<file path="src/rtl/uart_report_tx.sv">
// UART transmitter with byte FIFO and optional 32-bit hex-dump formatter.
// Define UART_HEX_EN to build the formatter (word port); otherwise it is tied off.
`timescale 1ns/1ps
module uart_report_tx #(
    parameter int unsigned CLK_FREQ   = 48_000_000,
    parameter int unsigned BAUD_RATE  = 115_200,
    parameter int unsigned FIFO_DEPTH = 16,
    parameter int unsigned STOP_BITS  = 1
) (
    input  logic                          high_clk,
    input  logic                          rst,
    input  logic                          byte_valid,
    input  logic [7:0]                    byte_data,
    output logic                          byte_ready,
    input  logic                          word_valid,
    input  logic [31:0]                   word_data,
    output logic                          word_ready,
    output logic                          tx,
    output logic                          busy,
    output logic [$clog2(FIFO_DEPTH):0]   fifo_level
);

    localparam int unsigned DIV = CLK_FREQ / BAUD_RATE;
    localparam int unsigned CW  = (DIV > 1) ? $clog2(DIV) : 1;
    localparam int unsigned AW  = $clog2(FIFO_DEPTH);
    localparam logic [CW-1:0] DIV_LAST  = CW'(DIV - 1);
    localparam logic [AW:0]   DEPTH_LVL = (AW + 1)'(FIFO_DEPTH);
    localparam logic          TWO_STOP  = (STOP_BITS == 2);

    localparam logic [1:0] S_IDLE  = 2'd0;
    localparam logic [1:0] S_START = 2'd1;
    localparam logic [1:0] S_DATA  = 2'd2;
    localparam logic [1:0] S_STOP  = 2'd3;

    logic [7:0]    mem [FIFO_DEPTH];
    logic [AW-1:0] wr_ptr;
    logic [AW-1:0] rd_ptr;
    logic [AW:0]   level;
    logic          full;
    logic          empty;
    logic          push_en;
    logic [7:0]    push_data;
    logic          pop_en;
    logic          fmt_busy;

    logic [1:0]    state;
    logic [CW-1:0] baud_cnt;
    logic [2:0]    bit_idx;
    logic          stop_idx;
    logic [7:0]    shreg;
    logic          tx_q;
    logic          bit_end;
    logic          last_stop;

    assign full      = (level == DEPTH_LVL);
    assign empty     = (level == '0);
    assign bit_end   = (baud_cnt == DIV_LAST);
    assign last_stop = !TWO_STOP || stop_idx;
    assign pop_en    = !empty && ((state == S_IDLE) ||
                                  (state == S_STOP && bit_end && last_stop));

    always_ff @(posedge high_clk) begin
        if (push_en) begin
            mem[wr_ptr] <= push_data;
        end
    end

    always_ff @(posedge high_clk) begin
        if (rst) begin
            wr_ptr <= '0;
            rd_ptr <= '0;
            level  <= '0;
        end else begin
            if (push_en) begin
                wr_ptr <= wr_ptr + 1'b1;
            end
            if (pop_en) begin
                rd_ptr <= rd_ptr + 1'b1;
            end
            case ({push_en, pop_en})
                2'b10:   level <= level + 1'b1;
                2'b01:   level <= level - 1'b1;
                default: level <= level;
            endcase
        end
    end

    // tx is registered from the current state, so the line trails the FSM by
    // one cycle; every bit still spans exactly DIV cycles.
    always_ff @(posedge high_clk) begin
        if (rst) begin
            state    <= S_IDLE;
            baud_cnt <= '0;
            bit_idx  <= '0;
            stop_idx <= 1'b0;
            shreg    <= '0;
            tx_q     <= 1'b1;
        end else begin
            case (state)
                S_START: tx_q <= 1'b0;
                S_DATA:  tx_q <= shreg[0];
                default: tx_q <= 1'b1;
            endcase

            if (state == S_IDLE || bit_end) begin
                baud_cnt <= '0;
            end else begin
                baud_cnt <= baud_cnt + 1'b1;
            end

            case (state)
                S_IDLE: begin
                    if (pop_en) begin
                        shreg <= mem[rd_ptr];
                        state <= S_START;
                    end
                end
                S_START: begin
                    if (bit_end) begin
                        bit_idx <= '0;
                        state   <= S_DATA;
                    end
                end
                S_DATA: begin
                    if (bit_end) begin
                        shreg <= shreg >> 1;
                        if (bit_idx == 3'd7) begin
                            stop_idx <= 1'b0;
                            state    <= S_STOP;
                        end else begin
                            bit_idx <= bit_idx + 1'b1;
                        end
                    end
                end
                default: begin
                    if (bit_end) begin
                        if (!last_stop) begin
                            stop_idx <= 1'b1;
                        end else if (pop_en) begin
                            shreg <= mem[rd_ptr];
                            state <= S_START;
                        end else begin
                            state <= S_IDLE;
                        end
                    end
                end
            endcase
        end
    end

`ifdef UART_HEX_EN
    logic        fmt_active;
    logic [31:0] fmt_word;
    logic [3:0]  fmt_idx;
    logic        fmt_push;
    logic [7:0]  fmt_char;
    logic [3:0]  nib;

    assign word_ready = !fmt_active && !rst;
    assign byte_ready = !full && !fmt_active && !word_valid && !rst;
    assign fmt_push   = fmt_active && !full;
    assign push_en    = fmt_push || (byte_valid && byte_ready);
    assign push_data  = fmt_push ? fmt_char : byte_data;
    assign fmt_busy   = fmt_active;
    assign nib        = fmt_word[31:28];

    always_comb begin
        fmt_char = 8'h0A;
        if (fmt_idx == 4'd8) begin
            fmt_char = 8'h0D;
        end else if (fmt_idx < 4'd8) begin
            fmt_char = (nib < 4'd10) ? {4'h3, nib} : 8'h37 + {4'h0, nib};
        end
    end

    always_ff @(posedge high_clk) begin
        if (rst) begin
            fmt_active <= 1'b0;
            fmt_word   <= '0;
            fmt_idx    <= '0;
        end else if (word_valid && word_ready) begin
            fmt_active <= 1'b1;
            fmt_word   <= word_data;
            fmt_idx    <= '0;
        end else if (fmt_push) begin
            fmt_word <= fmt_word << 4;
            fmt_idx  <= fmt_idx + 1'b1;
            if (fmt_idx == 4'd9) begin
                fmt_active <= 1'b0;
            end
        end
    end
`else
    logic unused_word;

    assign unused_word = ^{word_valid, word_data};
    assign word_ready  = 1'b0;
    assign byte_ready  = !full && !rst;
    assign push_en     = byte_valid && byte_ready;
    assign push_data   = byte_data;
    assign fmt_busy    = 1'b0;
`endif

    assign tx         = tx_q | rst;
    assign busy       = !rst && (!empty || state != S_IDLE || fmt_busy);
    assign fifo_level = rst ? '0 : level;

endmodule

</file>
<file path="config.mk">
export PLATFORM = ihp-sg13g2
export DESIGN_NAME = uart_report_tx
export DESIGN_NICKNAME = d
export VERILOG_FILES = /design/src/rtl/uart_report_tx.sv
export SDC_FILE = /design/constraint.sdc
export NUM_CORES = 1
export LEC_CHECK = 0
export BUFFER_PORTS_ARGS = -buffer_cell sg13g2_buf_1
export CAP_MARGIN = 15
export CELL_PAD_IN_SITES_DETAIL_PLACEMENT = 1
export CELL_PAD_IN_SITES_GLOBAL_PLACEMENT = 2
export CORE_ASPECT_RATIO = 0.75
export CORE_UTILIZATION = 42
export CTS_CLUSTER_DIAMETER = 150
export DETAILED_ROUTE_END_ITERATION = 10
export GPL_TIMING_DRIVEN = 0
export PLACE_DENSITY_LB_ADDON = 0.1
export RECOVER_POWER = 50
export SETUP_SLACK_MARGIN = 0.02
export SLEW_MARGIN = 10
export SYNTH_ARGS = -nofsm -noshare
export SYNTH_HDL_FRONTEND = slang
export SYNTH_SLANG_ARGS = --single-unit
</file>
<file path="constraint.sdc">
create_clock -name high_clk -period 3.8 [get_ports high_clk]
set_clock_uncertainty 0.15 [all_clocks]
set_input_delay 0.38 -clock high_clk [delete_from_list [all_inputs] [get_ports high_clk]]
set_output_delay 0.38 -clock high_clk [all_outputs]
set_load 0.01 [all_outputs]
</file>
==> summary.txt, run 1 <==
Outcome
  • Status: complete, but fails checks
  • Failing checks: fanout limit

Setup path
  • Crit Path Max Fanout: 8
  • CP max stage cell: dlygate4sd3_1
  • Worst path max stage delay: 0.40 ns
  • Crit path required time: 3.88 ns
  • CP endpoint kind: flop
  • Crit path kind: reg -> reg
  • CP arrival: 2.58 ns
  • CP Launch Type: flop
  • Reg2Reg Depth: 10
  • Crit-path cells: dlygate4sd3_1 -> buf_1 -> nor4_1 -> nand2_1 -> a22oi_1 -> buf_4 -> buf_8 -> buf_1 -> a21oi_1 -> a221oi_1
  • Critical Path Most Common Cell: buf_1

STA
  • Worst slew pin tran: 0.517 ns
  • Setup_tns: 0 ns
  • Fmax: 0.399 GHz
  • Unrepaired setup endpoints after global routing: no
  • Final setup viols: 0
  • Final worst slack: 1.29 ns
  • Tmin final: 2.51 ns
  • Max_slew headroom: 79.4%
  • Period utilization: 66.0%
  • Max Slew Vio Count: 0
  • Max-fanout violation count: 1
  • Final Hold Fails: 0

Detailed routing
  • Initial drt markers: 235
  • WL Metal2: 14500 microns
  • Via Count: 5176
  • DRC: 0
  • Antenna Nets Post-Route: 0
  • Drt wl/cell: 33.4 microns
  • Total Wirelength: 29200 microns
  • WL Metal4: 262 microns
  • DRT Pass-1 Iters: 4
  • Vias/cell: 5.92
  • Routed wl Metal3: 14400 microns

Clocking
  • CTS buffer count: 49
  • Clock root buffer: buf_8
  • Post-cts repair resize count: 0
  • TritonCTS clock tree: done
  • Post-CTS setup buffer count: 0
  • Cts hold-fix bufs: 0
  • CTS sink cnt: 168
  • H-tree Lvls: 5
  • Reg clk slew, reported paths: 0.03 ns
  • Clock Tree Buf Depth: 3
  • Clock Latency Late Sink: 0.37 ns

Layout
  • Synth-to-Final Area Change: 19.9%
  • Layout Nets: 912
  • Share of cells above drive strength 1: 7.32%
  • Area of the multi-input gates: 5610 sq um
  • Register area: 8230 sq um
  • Fillers: 2070
  • Final core occ: 51.4%
  • Finished Layout Cells: 874
  • Number of diodes: 0

Global routing
  • GRT Util Overall: 8.09%
  • First-pass GRT wire length: 44400 microns
  • Grt ovf: 0
  • Largest net degree at the start of global routing: 17
  • Number of global-route vias before repair: 5784
  • Initial antenna violation count: 0

Synthesis
  • Largest area contributor in the netlist: dfrbpq_1
  • Ranking of synthesized cells by area: dfrbpq_1, mux2_1, mux4_1, buf_1, a21oi_1
  • Synth Cell Area: 14600 sq um
  • Gate Count Post-Synth: 613
  • Compound-Gate Fraction of Synth Area: 4.88%
  • Area share of the largest cell type after synthesis: 56.3%
  • Number of distinct library cells after synthesis: 34
  • Post-synthesis simple-gate area fraction: 7.09%
  • Register bit total from synthesis: 168
  • Sequential share of the synthesized area: 56.3%
  • Mapped Avg Cell Area: 23.9 sq um
  • Xor and xnor area share after synthesis: 1.29%
  • Largest family of logic cells by synthesized area: multiplexers
  • Synth warnings: 1
  • Post-synthesis mux area share: 25.2%

Placed design
  • RD Place Congestion: 0.443
  • Detailed Place HPWL: 21700 microns
  • Worst slack at placement: 1.77 ns
  • Placed cell count: 817
  • Count of input and output buffers: 10

Pwr
  • Lkg Pwr: 1.07 uW
  • Power Dens Cells: 295 nW/um^2
  • Maximum vdd drop: 0.00434 V
  • Total power: 5170 uW

Die
  • Die H: 197 microns
  • Tapcells: 0
  • Starting density of the core: 42.9%
  • Cell Rows: 42
  • Die Span X: 251 microns
  • Die ar.: 49300 sq um
  • Num ports: 53
  • Core Region: 34100 sq um

Run
  • Max-cap violations: 0

Hold path
  • Min-delay worst type: in -> reg
  • Worst hold path depth: 2
==> worst max-delay path, delay by kind of cell, from the launching register on <==
family	cells	cell delay, ns
buffers and inverters	5	0.94
AND/OR/NAND/NOR	2	0.74
AO/OA/AOI/OAI	3	0.38
flip-flops	1	0.16
==> per-stage QoR <==
step | hold WS, ns | cell area, sq um
global placement | 0.140 | 15900
CTS | 0.126 | 17700
detailed placement | 0.148 | 16100
global route | 0.131 | 17500
finish | 0.137 | 17500
floorplan | 0.129 | 15800
==> final timing paths <==
kind,start,end,slack [ns]
worst min register to register,shreg[7],shreg[7],0.16
worst min-delay path,byte_data[1],mem[7][1],0.14
worst max register to register,level[0],shreg[5],1.29
worst max-delay path,level[0],shreg[5],1.29
==> state kept, by name (all words and copies together) (netlist names), named ones only <==
signal / count
mem: 128
bit_idx: 3
wr_ptr: 4
baud_cnt: 9
tx_q: 1
level: 5
state: 2
shreg: 8
rd_ptr: 4
==> power by group <==
group,total (uW),switching (uW),internal (uW)
sequential,2650,50.5,2600
clock,1840,585,1250
combinational,680,357,323
==> layout make-up <==
type / count / share of cell area, %
flip-flops and latches: 168 / 46.9
plain buffers: 65 / 3.25
inverters: 17 / 0.527
multi-input cells: 361 / 32.0
tie cells: 169 / 6.99
clock inverters: 8 / 0.248
repair buffers: 37 / 1.53
clock buffers: 49 / 8.57
==> synthesized netlist by cell type <==
master,number
nand2_2,1
or2_1,2
inv_1,17
o21ai_1,6
and4_1,6
buf_4,15
and3_1,1
a21o_1,9
mux2_1,136
a221oi_1,9
nand2b_1,5
a21oi_1,25
mux4_1,32
a22oi_1,16
nor2b_1,11
or4_1,2
xor2_1,5
nand2_1,22
xnor2_1,8
buf_1,35
nor4_1,4
or3_1,3
nand4_1,7
nor2_1,27
buf_8,4
a21oi_2,1
dfrbpq_1,168
tielo,1
nor4_2,1
buf_2,11
tiehi,1
and2_1,5
nand3_1,10
nor3_1,7
==> layer usage <==
metal   up-vias  GRT usage [%]  share of wire [%]
Metal5        -              0                  0
Metal2     2410           18.0                 50
Metal4        0              0               0.90
Metal3       42           14.6                 49
Metal1     2724              -                  -
==> kinds of logic after synthesis <==
kind of cell,Yosys count
AOI/OAI and AO/OA,66
xor gates and xnor gates,13
DFF,168
and+or+nand+nor,114
other,2
muxes,168
buffers and inverters,82
==> cell usage in the layout, fill, tap and decap left out <==
master         synthesis  layout
dlygate4sd3_1          0       2
buf_1                 35      85
a221oi_1               9       9
dfrbpq_1             168     168
mux2_1               136     136
nand3_1               10      10
nor3_1                 7       7
buf_16                 0      16
dlygate4sd2_1          0       1
xor2_1                 5       5
and2_1                 5       5
or3_1                  3       3
tiehi                  1     168
nand4_1                7       7
or2_1                  2       2
nand2_1               22      23
or4_1                  2       2
a21oi_2                1       1
buf_2                 11       7
buf_4                 15       6
nand2b_1               5       5
buf_8                  4      34
inv_1                 17      25
nor2_1                27      27
and4_1                 6       6
nor4_1                 4       5
tielo                  1       1
a21oi_1               25      25
o21ai_1                6       6
a22oi_1               16      16
and3_1                 1       1
a21o_1                 9       9
xnor2_1                8       8
mux4_1                32      32
nor2b_1               11      11
No activity file was read; power rests on OpenSTA's default activity.
==> run 2, diff against run 1 <==
--- a/config.mk
+++ b/config.mk
@@ -5,12 +5,13 @@
 export SDC_FILE = /design/constraint.sdc
 export NUM_CORES = 1
 export LEC_CHECK = 0
+export ABC_AREA = 1
 export BUFFER_PORTS_ARGS = -buffer_cell sg13g2_buf_1
 export CAP_MARGIN = 15
 export CELL_PAD_IN_SITES_DETAIL_PLACEMENT = 1
 export CELL_PAD_IN_SITES_GLOBAL_PLACEMENT = 2
 export CORE_ASPECT_RATIO = 0.75
-export CORE_UTILIZATION = 42
+export CORE_UTILIZATION = 40
 export CTS_CLUSTER_DIAMETER = 150
 export DETAILED_ROUTE_END_ITERATION = 10
 export GPL_TIMING_DRIVEN = 0
==> constraint.sdc (replaced) <==
create_clock -name high_clk -period 2.4 [get_ports high_clk]
set_clock_uncertainty 0.15 [all_clocks]
set_input_delay 0.24 -clock high_clk [delete_from_list [all_inputs] [get_ports high_clk]]
set_output_delay 0.24 -clock high_clk [all_outputs]
set_load 0.01 [all_outputs]
==> summary.txt, run 2 <==
Detailed routing
  • Drt wl/cell: 30.1 microns (-10%)
  • Vias/cell: 5.59 (-5.6%)
  • Via Count: 6958 (+34%)
  • WL Metal2: 17100 microns (+17%)
  • Total Wirelength: 37400 microns (+28%)
  • Antenna Nets Post-Route: 0 (unchanged)
  • Initial drt markers: 245 (+4.3%)
  • DRT Pass-1 Iters: 4 (unchanged)
  • Routed wl Metal3: 20000 microns (+39%)
  • WL Metal4: 281 microns (+7.3%)
  • DRC: 0 (unchanged)

Layout
  • Synth-to-Final Area Change: 21.6%
  • Biggest regs: mem x128, baud_cnt x9, shreg x8
  • Number of diodes: 0 (unchanged)
  • Fillers: 2513 (+21%)
  • Design Area, Final: 18000 sq um (+2.7%)
  • Share of cells above drive strength 1: 5.62% (-1.7 points)
  • Highest-count cells in the layout ignoring fill and taps: o21ai_1, dfrbpq_1, tiehi
  • Largest register FFs: 128 (unchanged)
  • Largest Register: mem
  • Finished Layout Cells: 1245 (+42%)
  • Commonest non-fill, non-tap cell in the layout: o21ai_1
  • Layout Nets: 1283 (+41%)

Synthesis
  • Register bit total from synthesis: 168 (unchanged)
  • Post-synthesis mux area share: 1.35% (-24 points)
  • Commonest cells in the netlist: o21ai_1, dfrbpq_1, nand2_1, a21oi_1, inv_1
  • Largest area contributor in the netlist: dfrbpq_1
  • Synth Cell Area: 14800 sq um (+1.3%)
  • Post-synthesis simple-gate area fraction: 19.6% (+13 points)
  • Synth Flop Type: dfrbpq_1
  • Number of distinct library cells after synthesis: 27 (-21%)
  • Largest family of logic cells by synthesized area: simple AND/OR/NAND/NOR gates
  • Top-count cell post-synth: o21ai_1
  • Mapped Avg Cell Area: 15.6 sq um (-35%)
  • Sequential share of the synthesized area: 55.5% (-0.70 points)
  • Area share of the largest cell type after synthesis: 55.5% (-0.70 points)
  • Gate Count Post-Synth: 949 (+55%)
  • Compound-Gate Fraction of Synth Area: 16.4% (+11 points)
  • Synth warnings: 1 (unchanged)
  • Xor and xnor area share after synthesis: 0.392% (-0.90 points)
  • Ranking of synthesized cells by area: dfrbpq_1, o21ai_1, nand2_1, a21oi_1, nand3_1

STA
  • Fmax: 0.447 GHz
  • Tmin final: 2.24 ns
  • Period utilization: 93.2%
  • Max-fanout violation count: 1 (unchanged)
  • Max Slew Vio Count: 0 (unchanged)
  • Setup_tns: 0 ns (unchanged)
  • Final setup viols: 0 (unchanged)
  • Unrepaired setup endpoints after global routing: no
  • Max_slew headroom: 84.3% (+4.9 points)
  • Worst slew pin tran: 0.395 ns (-0.123 ns)
  • Final Hold Fails: 0 (unchanged)
  • Final worst slack: 0.163 ns (-1.13 ns)

Global routing
  • GRT Util Overall: 9.58% (+1.5 points)
  • Grt ovf: 0 (unchanged)
  • Grt Metal4 use: 0% (unchanged)
  • Number of global-route vias before repair: 7711 (+33%)
  • Metal2 Use GR: 19.1% (+1.2 points)
  • GRT busiest layer: Metal2
  • Initial antenna violation count: 0 (unchanged)
  • First-pass GRT wire length: 55200 microns (+24%)
  • Largest net degree at the start of global routing: 17 (unchanged)
  • Metal3 GRT Util: 19.0% (+4.4 points)

Setup path
  • R2R Path End: shreg[0]
  • FF-to-FF setup slack: 0.17 ns (-1.12 ns)
  • Reg2Reg Depth: 12 (+2)
  • Crit path kind: in -> reg
  • Crit path required time: 2.48 ns (-1.40 ns)
  • CP endpoint kind: flop
  • Crit Path Max Fanout: 8 (unchanged)
  • CP arrival: 2.32 ns (-0.26 ns)
  • CP Launch Type: input port

Hold path
  • Hold path endpoint: mem[4][7]
  • Min-delay worst type: in -> reg
  • Hold Startpoint: byte_data[7]
  • Worst hold path depth: 3 (+1)

Placed design
  • Detailed Place HPWL: 29000 microns (+33%)
  • Dpl cell area: 16500 sq um (+2.7%)
  • Count of input and output buffers: 17 (+7)
  • Placed cell count: 1187 (+45%)
  • RD Place Congestion: 0.452 (+1.9%)
  • Worst slack at placement: 0.126 ns (-1.64 ns)

Die
  • Num ports: 53 (unchanged)
  • Die Span X: 257 microns (+2.7%)
  • Die H: 202 microns (+2.6%)
  • Cell Rows: 43 (+2.4%)
  • Tapcells: 0 (unchanged)
  • Starting density of the core: 41.1% (-1.8 points)
  • Core Region: 36000 sq um (+5.6%)
  • Die ar.: 51900 sq um (+5.3%)

Pwr
  • Lkg Pwr: 1.10 uW (+2.4%)
  • Power Dens Cells: 482 nW/um^2 (+63%)
  • Maximum vdd drop: 0.00515 V (+19%)

Run
  • Max-cap violations: 0 (unchanged)

Outcome
  • Failing checks: fanout limit
  • Status: complete, but fails checks

Clocking
  • CTS sink cnt: 168 (unchanged)
  • Clock Tree Buf Depth: 3 (unchanged)
  • Post-CTS setup buffer count: 0 (unchanged)
  • Clock root buffer: buf_8
  • Reg clk slew, reported paths: 0.03 ns (about the same)
  • CTS buffer count: 49 (unchanged)
  • Clock Latency Late Sink: 0.37 ns (about the same)
  • H-tree Lvls: 5 (unchanged)
  • TritonCTS clock tree: done
[run 2: changes by cell type after synthesis, sizes merged, moves of 26 or more]
cell and change:
nand3 +47, a21oi +60, o21ai +163, nor2 +26, mux2 -125, nand2 +146, mux4 -32, nand2b +32
inv +66
[run 2: how the worst max path moves through the flow]
stage	start	endpoint
2_1_floorplan	baud_cnt[0]	level[4]
3_3_place_gp	flop	shreg[0]
3_5_place_dp	flop	shreg[0]
4_1_cts	flop	shreg[0]
5_1_grt	rst	mem[13][1]
6_report	rst	mem[13][3]
[run 2: final cells by class]
type / instances / area [sq um] / share of cell area [%]
plain buffers: 63 / 479 / 2.66
clock buffers: 49 / 1500 / 8.35
clock inverters: 8 / 43.5 / 0.242
inverters: 83 / 455 / 2.53
multi-input cells: 633 / 5550 / 30.8
flip-flops and latches: 168 / 8230 / 45.7
tie cells: 169 / 1230 / 6.81
repair buffers: 72 / 533 / 2.96
[run 2: cell families after synthesis]
logic type	Yosys count
AOI/OAI and AO/OA	264
and+or+nand+nor	354
buffers and inverters	146
xor gates and xnor gates	4
DFF	168
muxes	11
other	2
[run 2: what timing repair did]
| action | CTS | global route |
|---|---|---|
| hold buffers | 1 | 0 |
| hold endpoints to repair | 2 | 0 |
| endpoints found under the setup margin | 0 | 3 |
| gates resized for setup | 0 | 1 |
[run 2: report_power, final]
part           internal, uW  total [uW]  switching [uW]
Clock                  1990        2950             962
Combinational           481        1440             958
Sequential             4190        4290             101
[run 2: through the flow]
stage / utilization [%] / power (uW) / hold WS, ns
3_3_place_gp: 44.8 / 5670 / 0.121
6_report: 50.0 / 8680 / 0.0757
5_1_grt: 50.0 / 9010 / 0.0642
2_1_floorplan: - / 5250 / 0.107
3_5_place_dp: 45.9 / 5770 / 0.130
4_1_cts: 50.2 / 8720 / 0.0515
[run 2: metal layers]
layer	up-vias	share of wire, %
Metal5	-	0.069
Metal4	4	0.75
Metal3	50	54
Metal2	3216	46
Metal1	3688	-
[run 2: critical path, cell delays in order]
cell and delay [ns]:
dlygate4sd3_1 0.36, buf_1 0.10, buf_1 0.16, inv_1 0.07
nand3_1 0.08, buf_1 0.15, nor3_1 0.32, nand2_1 0.36
buf_2 0.18, buf_1 0.17, o21ai_1 0.13
